[config.mk]
export PLATFORM = asap7
export DESIGN_NAME = csc_share_arb
export DESIGN_NICKNAME = d
export VERILOG_FILES = /design/src/rtl/csc_share_arb.sv
export SDC_FILE = /design/constraint.sdc
export NUM_CORES = 1
export LEC_CHECK = 0
export ABC_CLOCK_PERIOD_IN_PS = 500
export BUFFER_PORTS_ARGS = -buffer_cell BUFx2_ASAP7_75t_R
export CORE_UTILIZATION = 45
export CORNER = BC
export CTS_BUF_LIST = BUFx16f_ASAP7_75t_R
export CTS_CLUSTER_DIAMETER = 20
export DETAILED_ROUTE_END_ITERATION = 7
export PLACE_DENSITY = 0.75
export SETUP_SLACK_MARGIN = 5.0
export SLEW_MARGIN = 20
export SYNTH_ARGS = -nofsm -noshare
export SYNTH_HDL_FRONTEND = slang
export SYNTH_SLANG_ARGS = --single-unit
export TNS_END_PERCENT = 50
[constraint.sdc]
# times in ps, capacitances in fF
create_clock -name clk -period 500 [get_ports clk]
set_clock_uncertainty 20 [all_clocks]
set_input_delay 25 -clock clk [delete_from_list [all_inputs] [get_ports clk]]
set_output_delay 25 -clock clk [all_outputs]
set_load 2 [all_outputs]
[src/rtl/csc_share_arb.sv]
// csc_share_arb: time-shares one CSC core between two pixel streams (A, B).
// Each port has a one-entry holding register. A round-robin arbiter issues at
// most one pixel per clock to the CSC. A tag pipe matched to the CSC latency
// carries {valid, id, user}, and CSC results are steered to per-port output
// registers.
module csc_share_arb #(
  parameter int DW      = 12,
  parameter int CSC_LAT = 4,
  parameter int UW      = 3
) (
  input  logic            clk,
  input  logic            rstn,
  input  logic [3*DW-1:0] a_data,
  input  logic [UW-1:0]   a_user,
  input  logic            a_valid,
  output logic            a_ready,
  input  logic [3*DW-1:0] b_data,
  input  logic [UW-1:0]   b_user,
  input  logic            b_valid,
  output logic            b_ready,
  output logic [DW-1:0]   csc_din0,
  output logic [DW-1:0]   csc_din1,
  output logic [DW-1:0]   csc_din2,
  input  logic [DW-1:0]   csc_dout0,
  input  logic [DW-1:0]   csc_dout1,
  input  logic [DW-1:0]   csc_dout2,
  output logic [3*DW-1:0] a_out_data,
  output logic [UW-1:0]   a_out_user,
  output logic            a_out_valid,
  output logic [3*DW-1:0] b_out_data,
  output logic [UW-1:0]   b_out_user,
  output logic            b_out_valid
);

  localparam int NP = 2;  // index 0 = port A, 1 = port B

  typedef enum logic {LAST_A = 1'b0, LAST_B = 1'b1} rr_t;

  rr_t             r_rr;
  rr_t             w_rr_next;

  logic [3*DW-1:0] w_in_data   [NP];
  logic [UW-1:0]   w_in_user   [NP];
  logic [NP-1:0]   w_in_valid;
  logic [NP-1:0]   w_ready;
  logic [NP-1:0]   w_full;
  logic [NP-1:0]   w_grant;
  logic [3*DW-1:0] w_hold_data [NP];
  logic [UW-1:0]   w_hold_user [NP];

  logic [3*DW-1:0] w_sel_data;
  logic [UW-1:0]   w_sel_user;

  logic [3*DW-1:0] r_din;
  logic            r_issue_vld;
  logic            r_issue_id;
  logic [UW-1:0]   r_issue_user;

  logic            r_tag_vld  [CSC_LAT];
  logic            r_tag_id   [CSC_LAT];
  logic [UW-1:0]   r_tag_user [CSC_LAT];

  logic [3*DW-1:0] w_dout;
  logic [3*DW-1:0] w_out_data  [NP];
  logic [UW-1:0]   w_out_user  [NP];
  logic [NP-1:0]   w_out_valid;

  assign w_in_data[0] = a_data;
  assign w_in_data[1] = b_data;
  assign w_in_user[0] = a_user;
  assign w_in_user[1] = b_user;
  assign w_in_valid   = {b_valid, a_valid};
  assign a_ready      = w_ready[0];
  assign b_ready      = w_ready[1];

  genvar gi;

  // Per-port one-entry holding register
  generate
    for (gi = 0; gi < NP; gi++) begin : g_hold
      logic            r_full;
      logic [3*DW-1:0] r_data;
      logic [UW-1:0]   r_user;

      // Ready when empty or being drained this cycle; forced low during reset
      assign w_ready[gi]     = rstn & (~r_full | w_grant[gi]);
      assign w_full[gi]      = r_full;
      assign w_hold_data[gi] = r_data;
      assign w_hold_user[gi] = r_user;

      // Capture on handshake (a refill beats the drain), empty on grant
      always_ff @(posedge clk or negedge rstn) begin
        if (!rstn) begin
          r_full <= 1'b0;
          r_data <= '0;
          r_user <= '0;
        end else if (w_in_valid[gi] && w_ready[gi]) begin
          r_full <= 1'b1;
          r_data <= w_in_data[gi];
          r_user <= w_in_user[gi];
        end else if (w_grant[gi]) begin
          r_full <= 1'b0;
        end
      end
    end
  endgenerate

  // Round-robin pointer register, remembers which port was granted last
  always_ff @(posedge clk or negedge rstn) begin
    if (!rstn) r_rr <= LAST_B;
    else       r_rr <= w_rr_next;
  end

  // Arbiter: lone candidate wins; on conflict the port not granted last wins
  always_comb begin
    w_grant   = '0;
    w_rr_next = r_rr;
    if (w_full[0] && (!w_full[1] || r_rr == LAST_B)) begin
      w_grant[0] = 1'b1;
    end else if (w_full[1]) begin
      w_grant[1] = 1'b1;
    end
    if (w_grant[0])      w_rr_next = LAST_A;
    else if (w_grant[1]) w_rr_next = LAST_B;
  end

  assign w_sel_data = w_grant[1] ? w_hold_data[1] : w_hold_data[0];
  assign w_sel_user = w_grant[1] ? w_hold_user[1] : w_hold_user[0];

  // Issue stage: drive CSC input and launch the tag; din holds when idle
  always_ff @(posedge clk or negedge rstn) begin
    if (!rstn) begin
      r_din        <= '0;
      r_issue_vld  <= 1'b0;
      r_issue_id   <= 1'b0;
      r_issue_user <= '0;
    end else if (|w_grant) begin
      r_din        <= w_sel_data;
      r_issue_vld  <= 1'b1;
      r_issue_id   <= w_grant[1];
      r_issue_user <= w_sel_user;
    end else begin
      r_issue_vld  <= 1'b0;
    end
  end

  assign csc_din0 = r_din[DW-1:0];
  assign csc_din1 = r_din[2*DW-1:DW];
  assign csc_din2 = r_din[3*DW-1:2*DW];

  // Tag pipe: last stage lines up with csc_dout for the same pixel
  always_ff @(posedge clk or negedge rstn) begin
    if (!rstn) begin
      for (int i = 0; i < CSC_LAT; i++) begin
        r_tag_vld[i]  <= 1'b0;
        r_tag_id[i]   <= 1'b0;
        r_tag_user[i] <= '0;
      end
    end else begin
      r_tag_vld[0]  <= r_issue_vld;
      r_tag_id[0]   <= r_issue_id;
      r_tag_user[0] <= r_issue_user;
      for (int i = 1; i < CSC_LAT; i++) begin
        r_tag_vld[i]  <= r_tag_vld[i-1];
        r_tag_id[i]   <= r_tag_id[i-1];
        r_tag_user[i] <= r_tag_user[i-1];
      end
    end
  end

  assign w_dout = {csc_dout2, csc_dout1, csc_dout0};

  // Per-port output registers
  generate
    for (gi = 0; gi < NP; gi++) begin : g_out
      logic            r_valid;
      logic [3*DW-1:0] r_data;
      logic [UW-1:0]   r_user;

      assign w_out_valid[gi] = r_valid;
      assign w_out_data[gi]  = r_data;
      assign w_out_user[gi]  = r_user;

      // Strobe for one cycle when the tag targets this port; else hold data
      always_ff @(posedge clk or negedge rstn) begin
        if (!rstn) begin
          r_valid <= 1'b0;
          r_data  <= '0;
          r_user  <= '0;
        end else if (r_tag_vld[CSC_LAT-1] && (r_tag_id[CSC_LAT-1] == 1'(gi))) begin
          r_valid <= 1'b1;
          r_data  <= w_dout;
          r_user  <= r_tag_user[CSC_LAT-1];
        end else begin
          r_valid <= 1'b0;
        end
      end
    end
  endgenerate

  assign a_out_valid = w_out_valid[0];
  assign a_out_data  = w_out_data[0];
  assign a_out_user  = w_out_user[0];
  assign b_out_valid = w_out_valid[1];
  assign b_out_data  = w_out_data[1];
  assign b_out_user  = w_out_user[1];

endmodule

==> out/results.txt, run 1 <==
Status = complete, no violations
Ys Warns = 1
Worst slew pin tran = 238.0 ps
Skew-Pair Late Insertion Delay = 53 ps
Crit-path max FO = 41
Post-DR wirelength/cell = 1.925 microns
Fin. max-slew vios = 0
Share of cells above drive strength 1 = 42.02%
Final setup viols = 0
RSZ-0062 raised after global routing = false
Routed vias = 12120
Pre-CTS setup slack = 203.1 ps
Net count, final = 1879
# H-tree levels = 1
Final hold violations = 0
Worst-path clk slew = 17 ps
Die ar. = 399.4 sq um
Detail Route Antenna Nets = 0
Clk buf depth = 3
Critical Path RT = 455 ps
Post-synthesis sequential area ratio = 57.81%
Area growth, synth to finish = 40.86%
Largest net degree at the start of global routing = 116
Fin area = 205.0 sq um
# diodes = 0
CP max stage delay = 102 ps
Arrival @ worst endpoint = 304 ps
Top-level I/O count = 236
Slew headroom = 25.62%
Starting Density = 45.56%
Leakage power = 90.27 nW
RD Place Congestion = 0.5601
Die Wd = 19.99 microns
Synth Register Bits = 222
Clock sinks = 222
Syn Area/Cell = 0.1516 sq um
Maxcap violations = 0
Pwr/cell area = 10390 mW/mm^2
Synth Cell Area = 145.6 sq um
1st-iter DRT viols = 327
Critical setup path kind = flop to primary output
Synth Instances = 960
Core region area = 319.5 sq um
Die Y = 19.99 microns
WL final = 3654 microns
GR Overflow Total = 0
Vias in the first global route = 10990
CP Capture Type = primary output
Final period utilization = 69.72%
Fmax = 2869 MHz
Hold crit path type = input pin to flop
Max rail drop VDD = 3.454 mV
Setup TNS = 0 ps
CP max stage cell = OR3x2
Dpl cell area = 171.7 sq um
Startpoint Class = flop
Hold slack = 0.2151 ps
Cell Rows = 66
First drt pass iteration count = 4
GRT Total Usage = 10.38%
Number of fill cells = 1527
First-pass GRT wire length = 5489 microns
Yosys cell types = 22
Total CTS buffers = 13
Buffers on Ports = 235
Worst Slack Setup Final = 151.4 ps
Time the worst path needs with I/O delays and setup = 348.6 ps
Final core occ = 64.18%
Vias per inst = 6.385
CP cell instances = OR3x2, AND2x2, BUFx2
DP HPWL = 2133 microns
CTS tree = done
Drt drc = 0
Post-CTS Setup Bufs = 0
CTS Root Cell = BUFx16f
cells in the mapped netlist (all sizes together):
master,count,area [sq um]
AO21,112,9.798
OR2,2,0.1750
OA31,1,0.2187
AND2,39,3.470
OA21,5,0.5103
NOR2,3,0.2624
AOI21,42,4.899
AND3,40,3.499
BUF,69,5.395
TIEHI,1,0.04374
NAND2,83,7.261
INV,221,9.696
DFFASRHQN,222,84.16
AO221,39,5.686
OA211,39,4.549
OAI22,39,5.686
OR3,3,0.2624
layout by cell type, fill, tap and decap left out, types with 2 or more instances in the layout:
| cell | instances |
|---|---|
| NOR2x1 | 3 |
| TIEHIx1 | 222 |
| BUFx2 | 623 |
| AO221x1 | 39 |
| NAND2x1 | 83 |
| AO21x1 | 112 |
| OA21x2 | 5 |
| OR3x1 | 2 |
| INVx1 | 221 |
| OAI22x1 | 39 |
| BUFx3 | 8 |
| BUFx16f | 14 |
| OA211x2 | 39 |
| AND2x2 | 38 |
| OR2x2 | 2 |
| DFFASRHQNx1 | 222 |
| AOI21x1 | 42 |
| AND3x1 | 39 |
| INVx2 | 4 |
kinds of logic (layout without fill, tap and decap cells):
group / count (synthesis) / in the layout / share of synthesized area, %
buffers and inverters: 290 / 875 / 10.37
AO/OA/AOI/OAI: 277 / 277 / 21.53
flip-flops: 222 / 222 / 57.81
AND/OR/NAND/NOR: 170 / 170 / 10.26
other: 1 / 222 / 0.03005
registers in the layout (all words and copies together) (netlist names), 2 cells and up:
| name | count |
|---|---|
| g_hold.r_user | 6 |
| r_din | 36 |
| r_tag_id | 4 |
| a_out_user | 3 |
| a_out_data | 36 |
| b_out_user | 3 |
| r_issue_user | 3 |
| g_hold.r_data | 72 |
| g_hold.r_full | 2 |
| b_out_data | 36 |
| r_tag_vld | 4 |
| r_tag_user | 12 |
layout make-up:
type / count / area (sq um) / share of cell area [%]
tap: 132 / 3.849 / 1.877
timing repair buffer: 634 / 46.69 / 22.77
tie: 222 / 9.710 / 4.736
clock inverter: 7 / 0.4666 / 0.2275
multi-input combinational: 447 / 46.31 / 22.58
sequential: 222 / 84.16 / 41.04
clock buffer: 13 / 4.170 / 2.034
inverter: 221 / 9.696 / 4.729
routing by layer:
metal	track usage, %	up-vias	routed length (microns)
M1	-	4449	-
M2	23.44	6543	1186
M3	22.24	1003	1887
M4	2.596	124	459
M5	2.275	0	120
M6	0	0	0
M7	0	-	0
critical path: cells and delay by family (launching register included):
kind	cells	cell delay, ps
buffers and inverters	1	17
AND/OR/NAND/NOR	2	142
flip-flops	1	82
worst paths after layout:
path | from | endpoint | slack [ps] | cells after the start
setup / recovery | g_hold[0].r_full$_DFFE_PN0P_ | b_ready | 151 | 3
hold / removal | csc_dout0[1] | a_out_data[1]$_DFFE_PN0P_ | 0.2 | 5
setup reg to reg | g_hold[0].r_full$_DFFE_PN0P_ | g_hold[1].r_data[12]$_DFFE_PN0P_ | 178 | 4
hold reg to reg | r_tag_vld[3]$_DFF_PN0_ | r_tag_vld[2]$_DFF_PN0_ | 6 | 1
max in group asynchronous | rstn | a_out_valid$_DFF_PN0_ | 360 | 5
min in group asynchronous | rstn | g_hold[1].r_data[16]$_DFFE_PN0P_ | 2 | 4
timing repair:
action                                 CTS  global route
hold buffers                           304            85
gates resized for setup                  0             0
endpoints found under the hold margin  197           103
metrics by stage:
step,instances,power (mW)
after detailed placement,1488,1.569
after floorplan,1181,1.353
after global placement,1488,1.560
after global routing,1898,2.193
after CTS,1812,2.109
final,1898,2.131
power breakdown:
part / internal (mW) / switching (mW)
Clock: 0.244 / 0.234
Combinational: 0.372 / 0.375
Sequential: 0.809 / 0.0957
Total: 1.43 / 0.705
Note: power is estimated with default switching activity, not from simulation.
==> inputs of run 2 (changes only) <==
--- a/config.mk
+++ b/config.mk
@@ -5,14 +5,15 @@
 export SDC_FILE = /design/constraint.sdc
 export NUM_CORES = 1
 export LEC_CHECK = 0
-export ABC_CLOCK_PERIOD_IN_PS = 500
+export ABC_AREA = 1
+export ABC_CLOCK_PERIOD_IN_PS = 310
 export BUFFER_PORTS_ARGS = -buffer_cell BUFx2_ASAP7_75t_R
 export CORE_UTILIZATION = 45
 export CORNER = BC
 export CTS_BUF_LIST = BUFx16f_ASAP7_75t_R
 export CTS_CLUSTER_DIAMETER = 20
 export DETAILED_ROUTE_END_ITERATION = 7
-export PLACE_DENSITY = 0.75
+export PLACE_DENSITY = 0.77
 export SETUP_SLACK_MARGIN = 5.0
 export SLEW_MARGIN = 20
 export SYNTH_ARGS = -nofsm -noshare
==> constraint.sdc (replaced) <==
# times in ps, capacitances in fF
create_clock -name clk -period 310 [get_ports clk]
set_clock_uncertainty 20 [all_clocks]
set_input_delay 15.5 -clock clk [delete_from_list [all_inputs] [get_ports clk]]
set_output_delay 15.5 -clock clk [all_outputs]
set_load 2 [all_outputs]
==> run 2 against run 1 <==
Compared with the run above: die area grew 4.0%; setup slack lost 100 ps; total power grew 64%; clock power grew 63%; combinational power grew 78%; via count grew 3.9%; critical path depth grew 4; first-iteration DRC count shrank 15%; synthesized cell count grew 7.3%; register-to-register slack lost 130 ps; non-clock buffer count grew 128; sequential cell count is the same; critical endpoint is now g_hold[0].r_data[21]$_DFFE_PN0P_; highest routed layer unchanged.
==> out/results.txt, run 2 <==
Ys Warns = 1 (unchanged)
Number of fill cells = 1437 (-5.9%)
Startpoint Class = flop
Post-CTS Setup Bufs = 0 (unchanged)
Top-level I/O count = 236 (unchanged)
Drt drc = 0 (unchanged)
Slew headroom = 6.384% (-19 points)
Worst slew pin tran = 299.6 ps (+61.56 ps)
Grt M2 use = 22.72% (-0.72 points)
Share of cells above drive strength 1 = 40.41% (-1.6 points)
First-pass GRT wire length = 5424 microns (-1.2%)
Worst-path clk slew = 14 ps (-3 ps)
Area growth, synth to finish = 46.01%
CTS Root Cell = BUFx16f
Starting Density = 45.91% (+0.35 points)
Max rail drop VDD = 5.337 mV (+55%)
1st-iter DRT viols = 277 (-15%)
Final period utilization = 83.81%
Fin. max-slew vios = 0 (unchanged)
Most frequent cells in the layout = 742 x BUFx2, 259 x INVx1, 222 x DFFASRHQNx1, 222 x TIEHIx1, 121 x NAND2x1
Hold_sp = a_data[12]
Cell with the most instances on the worst path = OAI21x1
CP cell instances = INVx2, NAND2x1, OAI21x1, BUFx3, OAI21x1, OAI21x1, BUFx2
Worst hold path endpoint = g_hold[0].r_data[12]$_DFFE_PN0P_
Die ar. = 415.4 sq um (+4.0%)
Critical Path RT = 328 ps (-127 ps)
Top cell type's share of synthesized area = 55.35% (-2.5 points)
Buffers on Ports = 235 (unchanged)
R2R depth = 7 (+3)
GR Overflow Total = 0 (unchanged)
CP max stage cell = DFFASRHQNx1
Synth Instances = 1030 (+7.3%)
Syn Area/Cell = 0.1476 sq um (-2.7%)
Hold crit path type = input pin to flop
CTS tree = done
Synth Cell Area = 152.0 sq um (+4.4%)
GRT Total Usage = 9.882% (-0.50 points)
Fin area = 222.0 sq um (+8.3%)
Critical setup path kind = flop to flop
Final hold violations = 0 (unchanged)
R2R setup slack = 50 ps (-128 ps)
Count leader, synth = INVx1
First drt pass iteration count = 4 (unchanged)
Top Usage Layer GRT = M2
Time the worst path needs with I/O delays and setup = 259.8 ps
Final setup viols = 0 (unchanged)
Arrival @ worst endpoint = 278 ps (-26 ps)
Largest net degree at the start of global routing = 111 (-4.3%)
Skew-Pair Late Insertion Delay = 55 ps (+2 ps)
Post-CTS Hold Buffers = 321 (+5.6%)
Maxcap violations = 0 (unchanged)
CP bufs+invs = 3 (+2)
Detail Route Antenna Nets = 0 (unchanged)
Setup TNS = 0 ps (unchanged)
Synth Register Bits = 222 (unchanged)
Dpl cell area = 180.2 sq um (+5.0%)
Max reg flops = 72 (unchanged)
Core region area = 331.2 sq um (+3.7%)
RD Place Congestion = 0.5602 (about the same)
Synth area leader = DFFASRHQNx1
Net count, final = 2087 (+11%)
Most flop-heavy register = g_hold.r_data
Vias in the first global route = 11080 (+0.81%)
Vias per inst = 5.968 (-6.5%)
Synth top cells by count = 261 x INVx1, 222 x DFFASRHQNx1, 122 x NAND2x1
Yosys cell types = 20 (-9.1%)
Post-synthesis sequential area ratio = 55.35% (-2.5 points)
Top cells by area, synth = DFFASRHQNx1 55%, OAI21x1 9.1%, INVx1 7.5%, NAND2x1 7.0%, NOR2x1 4.7%
Crit-path max FO = 39 (-4.9%)
Placed cells = 1580 (+6.2%)
M4 usage = 2.452% (-0.14 points)
Synth Flop Type = DFFASRHQNx1
Die Y = 20.38 microns (+2.0%)
Leakage power = 100.5 nW (+11%)
RSZ-0062 raised after global routing = false
Post-DR wirelength/cell = 1.816 microns (-5.7%)
# diodes = 0 (unchanged)
Hold depth = 7 (+2)
Top delay family on crit path = buffers and inverters
CP max stage delay = 62 ps (-40 ps)
Worst reg2reg endpoint = g_hold[0].r_data[21]$_DFFE_PN0P_
Clk buf depth = 3 (unchanged)
Die Wd = 20.38 microns (+2.0%)
Filler-free cell count of the finished design = 2109 (+11%)
Cell Rows = 67 (+1.5%)
# resized after CTS = 0 (unchanged)
# H-tree levels = 1 (unchanged)
Clock sinks = 222 (unchanged)
Routed vias = 12590 (+3.9%)
Pwr/cell area = 15750 mW/mm^2 (+52%)
Status = complete, no violations
Fmax = 3849 MHz
Ys async rst share = 100.0% (unchanged)
Most common cell after layout, fill and taps aside = BUFx2
R2r startpoint = g_hold[1].r_full$_DFFE_PN0P_
Total CTS buffers = 13 (unchanged)
DP HPWL = 2146 microns (+0.64%)
CP Capture Type = flop
WL final = 3829 microns (+4.8%)
Grt M3 use = 21.30% (-0.94 points)
-- run 2: cell count changes in the layout (fill, tap and decap cells not counted), sizes merged, moves of 39 or more --
cell   before  now
AO221      39    0
AOI22       0   39
AOI21      42    0
NAND3       0   40
OA211      39    0
NOR2        3   81
AND3       40    0
OAI21       0  118
INV       228  271
NAND2      83  123
OAI22      39    0
BUF       647  775
-- run 2: cell families after synthesis --
family | Yosys count | synth area share, %
DFF | 222 | 55.35
AOI/OAI and AO/OA | 239 | 17.56
other | 1 | 0.02877
buffers and inverters | 322 | 10.90
and+or+nand+nor | 246 | 16.16
-- run 2: metrics by stage --
step / total power, mW / hold WS [ps] / utilization, % / setup WS, ps
after global routing: 3.600 / -0.03577 / 67.04 / 46.83
after global placement: 2.465 / 5.120 / 54.43 / 80.41
after floorplan: 2.147 / -30.29 / - / 114.0
final: 3.497 / 0.2899 / 67.04 / 50.18
after CTS: 3.400 / -43.09 / 62.92 / 60.64
after detailed placement: 2.481 / 5.124 / 54.43 / 77.33
-- run 2: area by class of cell --
type                            instances  area (sq um)  share of cell area, %
Sequential cell                       222         84.16                  37.91
Timing Repair Buffer                  762         56.32                  25.37
Multi-Input combinational cell        485         51.61                  23.25
Inverter                              263         11.56                  5.208
Tie cell                              222         9.710                  4.374
Clock buffer                           13         4.170                  1.878
Tap cell                              134         3.907                  1.760
Clock inverter                          8        0.5540                 0.2496
-- run 2: worst max-delay path by stage --
stage,from,to,slack [ps],cells past startpoint
finish,g_hold[1].r_full$_DFFE_PN0P_,g_hold[0].r_data[21]$_DFFE_PN0P_,50,7
global route,g_hold[1].r_full$_DFFE_PN0P_,g_hold[0].r_data[30]$_DFFE_PN0P_,47,7
floorplan,r_rr$_DFFE_PN1P_,r_din[25]$_DFFE_PN0P_,114,7
CTS,g_hold[1].r_full$_DFFE_PN0P_,g_hold[0].r_data[30]$_DFFE_PN0P_,61,7
global placement,g_hold[1].r_full$_DFFE_PN0P_,g_hold[0].r_data[33]$_DFFE_PN0P_,80,6
detailed placement,r_rr$_DFFE_PN1P_,r_din[14]$_DFFE_PN0P_,77,7
-- run 2: per-layer routing --
layer	vias up	wire, microns
M1	4748	-
M2	6743	1182
M3	973	2018
M4	122	533
M5	0	94
M6	0	0
M7	-	0
-- run 2: worst register-to-register path: stages (launching register included) --
cell,delay [ps]
DFFASRHQNx1,62
INVx2,17
NAND2x1,9
OAI21x1,13
BUFx3,46
OAI21x1,54
OAI21x1,9
BUFx2,17
-- run 2: report_power, final --
| part | total (mW) | switching (mW) | internal (mW) |
|---|---|---|---|
| registers | 1.39 | 0.140 | 1.25 |
| clock network | 0.777 | 0.381 | 0.395 |
| logic | 1.33 | 0.717 | 0.616 |
| total | 3.50 | 1.24 | 2.26 |
==> inputs of run 3 (changes only) <==
--- a/config.mk
+++ b/config.mk
@@ -6,14 +6,14 @@
 export NUM_CORES = 1
 export LEC_CHECK = 0
 export ABC_AREA = 1
-export ABC_CLOCK_PERIOD_IN_PS = 310
+export ABC_CLOCK_PERIOD_IN_PS = 270
 export BUFFER_PORTS_ARGS = -buffer_cell BUFx2_ASAP7_75t_R
 export CORE_UTILIZATION = 45
 export CORNER = BC
 export CTS_BUF_LIST = BUFx16f_ASAP7_75t_R
 export CTS_CLUSTER_DIAMETER = 20
 export DETAILED_ROUTE_END_ITERATION = 7
-export PLACE_DENSITY = 0.77
+export PLACE_DENSITY = 0.75
 export SETUP_SLACK_MARGIN = 5.0
 export SLEW_MARGIN = 20
 export SYNTH_ARGS = -nofsm -noshare
==> constraint.sdc (replaced) <==
# times in ps, capacitances in fF
create_clock -name clk -period 270 [get_ports clk]
set_clock_uncertainty 20 [all_clocks]
set_input_delay 13.5 -clock clk [delete_from_list [all_inputs] [get_ports clk]]
set_output_delay 13.5 -clock clk [all_outputs]
set_load 2 [all_outputs]
==> run 3 against run 2 <==
Compared with the run above: sequential share of layout area shrank 0.44 points; die area stayed put; combinational power is 16% higher; final area up 1.2%; critical path type unchanged; largest power group unchanged.
==> out/results.txt, run 3 (synthesis gave the netlist of run 2 again) <==
First drt pass iteration count = 3 (-1)
Startpoint Class = flop
Clk buf depth = 3 (unchanged)
Most frequent cells in the layout = 766 x BUFx2, 264 x INVx1, 222 x DFFASRHQNx1, 222 x TIEHIx1, 121 x NAND2x1
Final hold violations = 0 (unchanged)
GRT Total Usage = 9.813% (-0.069 points)
Crit-path max FO = 11 (-72%)
Placed cells = 1586 (+0.38%)
Clock share of power = 21.8% (-0.4 points)
Filler-free cell count of the finished design = 2139 (+1.4%)
Sw frac = 35.06% (-0.36 points)
Core region area = 331.2 sq um (unchanged)
Hold_sp = csc_dout2[11]
DP HPWL = 2189 microns (+2.0%)
Worst reg2reg endpoint = g_hold[1].r_data[2]$_DFFE_PN0P_
CP max stage cell = DFFASRHQNx1
# resized after CTS = 0 (unchanged)
Vias in the first global route = 11220 (+1.2%)
First-pass GRT wire length = 5415 microns (-0.17%)
Time the worst path needs with I/O delays and setup = 247.6 ps (-12.19 ps)
WL final = 3751 microns (-2.0%)
Detail Route Antenna Nets = 0 (unchanged)
Total CTS buffers = 13 (unchanged)
Die ar. = 415.4 sq um (unchanged)
R2R depth = 8 (+1)
Critical Path RT = 287 ps (-41 ps)
Flop pwr share = 39.8% (about the same)
Psw = 1.403 mW (+13%)
Starting Density = 45.91% (unchanged)
Routed vias = 12690 (+0.81%)
Leakage power = 102.5 nW (+1.9%)
Worst-path clk slew = 20 ps (+6 ps)
# diodes = 0 (unchanged)
# H-tree levels = 1 (unchanged)
Setup TNS = 0 ps (unchanged)
Area growth, synth to finish = 47.71%
Largest net degree at the start of global routing = 94 (-15%)
Final setup viols = 0 (unchanged)
Worst slew pin tran = 207.0 ps (-92.56 ps)
Status = complete, no violations
CP Capture Type = flop
Buffers on Ports = 235 (unchanged)
Die Wd = 20.38 microns (unchanged)
Arrival @ worst endpoint = 265 ps (-13 ps)
Top-level I/O count = 236 (unchanged)
Most flop-heavy register = g_hold.r_data
Fin. max-slew vios = 0 (unchanged)
Hold crit path type = input pin to flop
R2r startpoint = g_hold[0].r_full$_DFFE_PN0P_
Skew-Pair Late Insertion Delay = 53 ps (-2 ps)
Maxcap violations = 0 (unchanged)
Worst hold path endpoint = a_out_data[35]$_DFFE_PN0P_
Critical setup path kind = flop to flop
Most common cell after layout, fill and taps aside = BUFx2
CP cell instances = NOR3x1, NOR2x2, BUFx3, BUFx6f, NAND3x1, BUFx2, NAND2x1, BUFx2
CP max stage delay = 62 ps (about the same)
Slew headroom = 35.31% (+29 points)
RSZ-0062 raised after global routing = false
Post-DR wirelength/cell = 1.754 microns (-3.4%)
Final Power = 4.001 mW (+14%)
Max rail drop VDD = 6.768 mV (+27%)
Share of cells above drive strength 1 = 41.05% (+0.64 points)
CTS tree = done
Clock sinks = 222 (unchanged)
Drt drc = 0 (unchanged)
R2R setup slack = 22 ps (-28 ps)
Cell with the most instances on the worst path = BUFx2
Cell Rows = 67 (unchanged)
P_int = 2.598 mW (+15%)
Vias per inst = 5.932 (-0.60%)
Net count, final = 2118 (+1.5%)
Fmax = 4038 MHz (+4.9%)
Die Y = 20.38 microns (unchanged)
GR Overflow Total = 0 (unchanged)
Max reg flops = 72 (unchanged)
Pwr/cell area = 17810 mW/mm^2 (+13%)
RD Place Congestion = 0.5624 (+0.39%)
Combinational share of power = 38.4% (+0.3 points)
CTS Root Cell = BUFx16f
Hold depth = 6 (-1)
1st-iter DRT viols = 281 (+1.4%)
Final period utilization = 91.72% (+7.9 points)
==> run 3: cell count changes in the layout (fill, tap and decap cells not counted), sizes merged <==
cell	before	now
BUF	775	806
INV	271	270
==> run 3: layout make-up <==
class,count,area (sq um)
clock inverter,7,0.3645
multi-input combinational,485,51.61
fill,1425,106.6
timing repair buffer,793,59.09
tie,222,9.710
tap,134,3.907
clock buffer,13,4.170
inverter,263,11.56
sequential,222,84.16
==> run 3: critical path: cells and delay by family, from the launching register on <==
kind / cells / cell delay, ps
buffers and inverters: 4 / 88
DFF: 1 / 62
and+or+nand+nor: 4 / 60
==> run 3: layer usage <==
layer / up-vias / GRT usage (%) / wire length [microns]
M1: 4809 / - / -
M2: 6793 / 21.95 / 1189
M3: 962 / 21.27 / 1978
M4: 124 / 2.641 / 471
M5: 0 / 1.886 / 113
M6: 0 / 0 / 0
M7: - / 0 / 0
==> run 3: worst max path at each step <==
stage,from,end,cells after the start,slack [ps]
2_1_floorplan,r_rr$_DFFE_PN1P_,r_din[25]$_DFFE_PN0P_,7,74
3_3_place_gp,r_rr$_DFFE_PN1P_,r_din[32]$_DFFE_PN0P_,6,41
3_5_place_dp,r_rr$_DFFE_PN1P_,r_din[30]$_DFFE_PN0P_,6,37
4_1_cts,g_hold[0].r_full$_DFFE_PN0P_,g_hold[1].r_data[7]$_DFFE_PN0P_,8,28
5_1_grt,g_hold[0].r_full$_DFFE_PN0P_,g_hold[1].r_user[2]$_DFFE_PN0P_,8,17
6_report,g_hold[0].r_full$_DFFE_PN0P_,g_hold[1].r_data[2]$_DFFE_PN0P_,8,22
==> run 3: power groups by stage <==
stage                     clock network, mW  registers [mW]  logic [mW]
after floorplan                           0            1.59       0.874
after global placement                    0            1.60        1.23
after detailed placement                  0            1.61        1.24
after CTS                             0.880            1.59        1.42
after global routing                  0.913            1.61        1.61
final                                 0.871            1.59        1.54
==> run 3: stage by stage <==
stage	hold slack, ps	setup WS (ps)	util (%)	instance area [sq um]
after global placement	2.230	41.40	54.71	181.2
after detailed placement	2.339	37.16	54.71	181.2
after floorplan	-32.29	74.01	-	161.7
after global routing	0.1014	17.31	67.82	224.6
final	0.1595	22.37	67.82	224.6
after CTS	-45.10	28.49	63.21	209.3
==> run 3: repair_timing <==
action,4_1_cts,5_1_grt
endpoints found under the setup margin,1,0
endpoints found under the hold margin,199,82
hold buffers,323,209
setup buffers,1,0
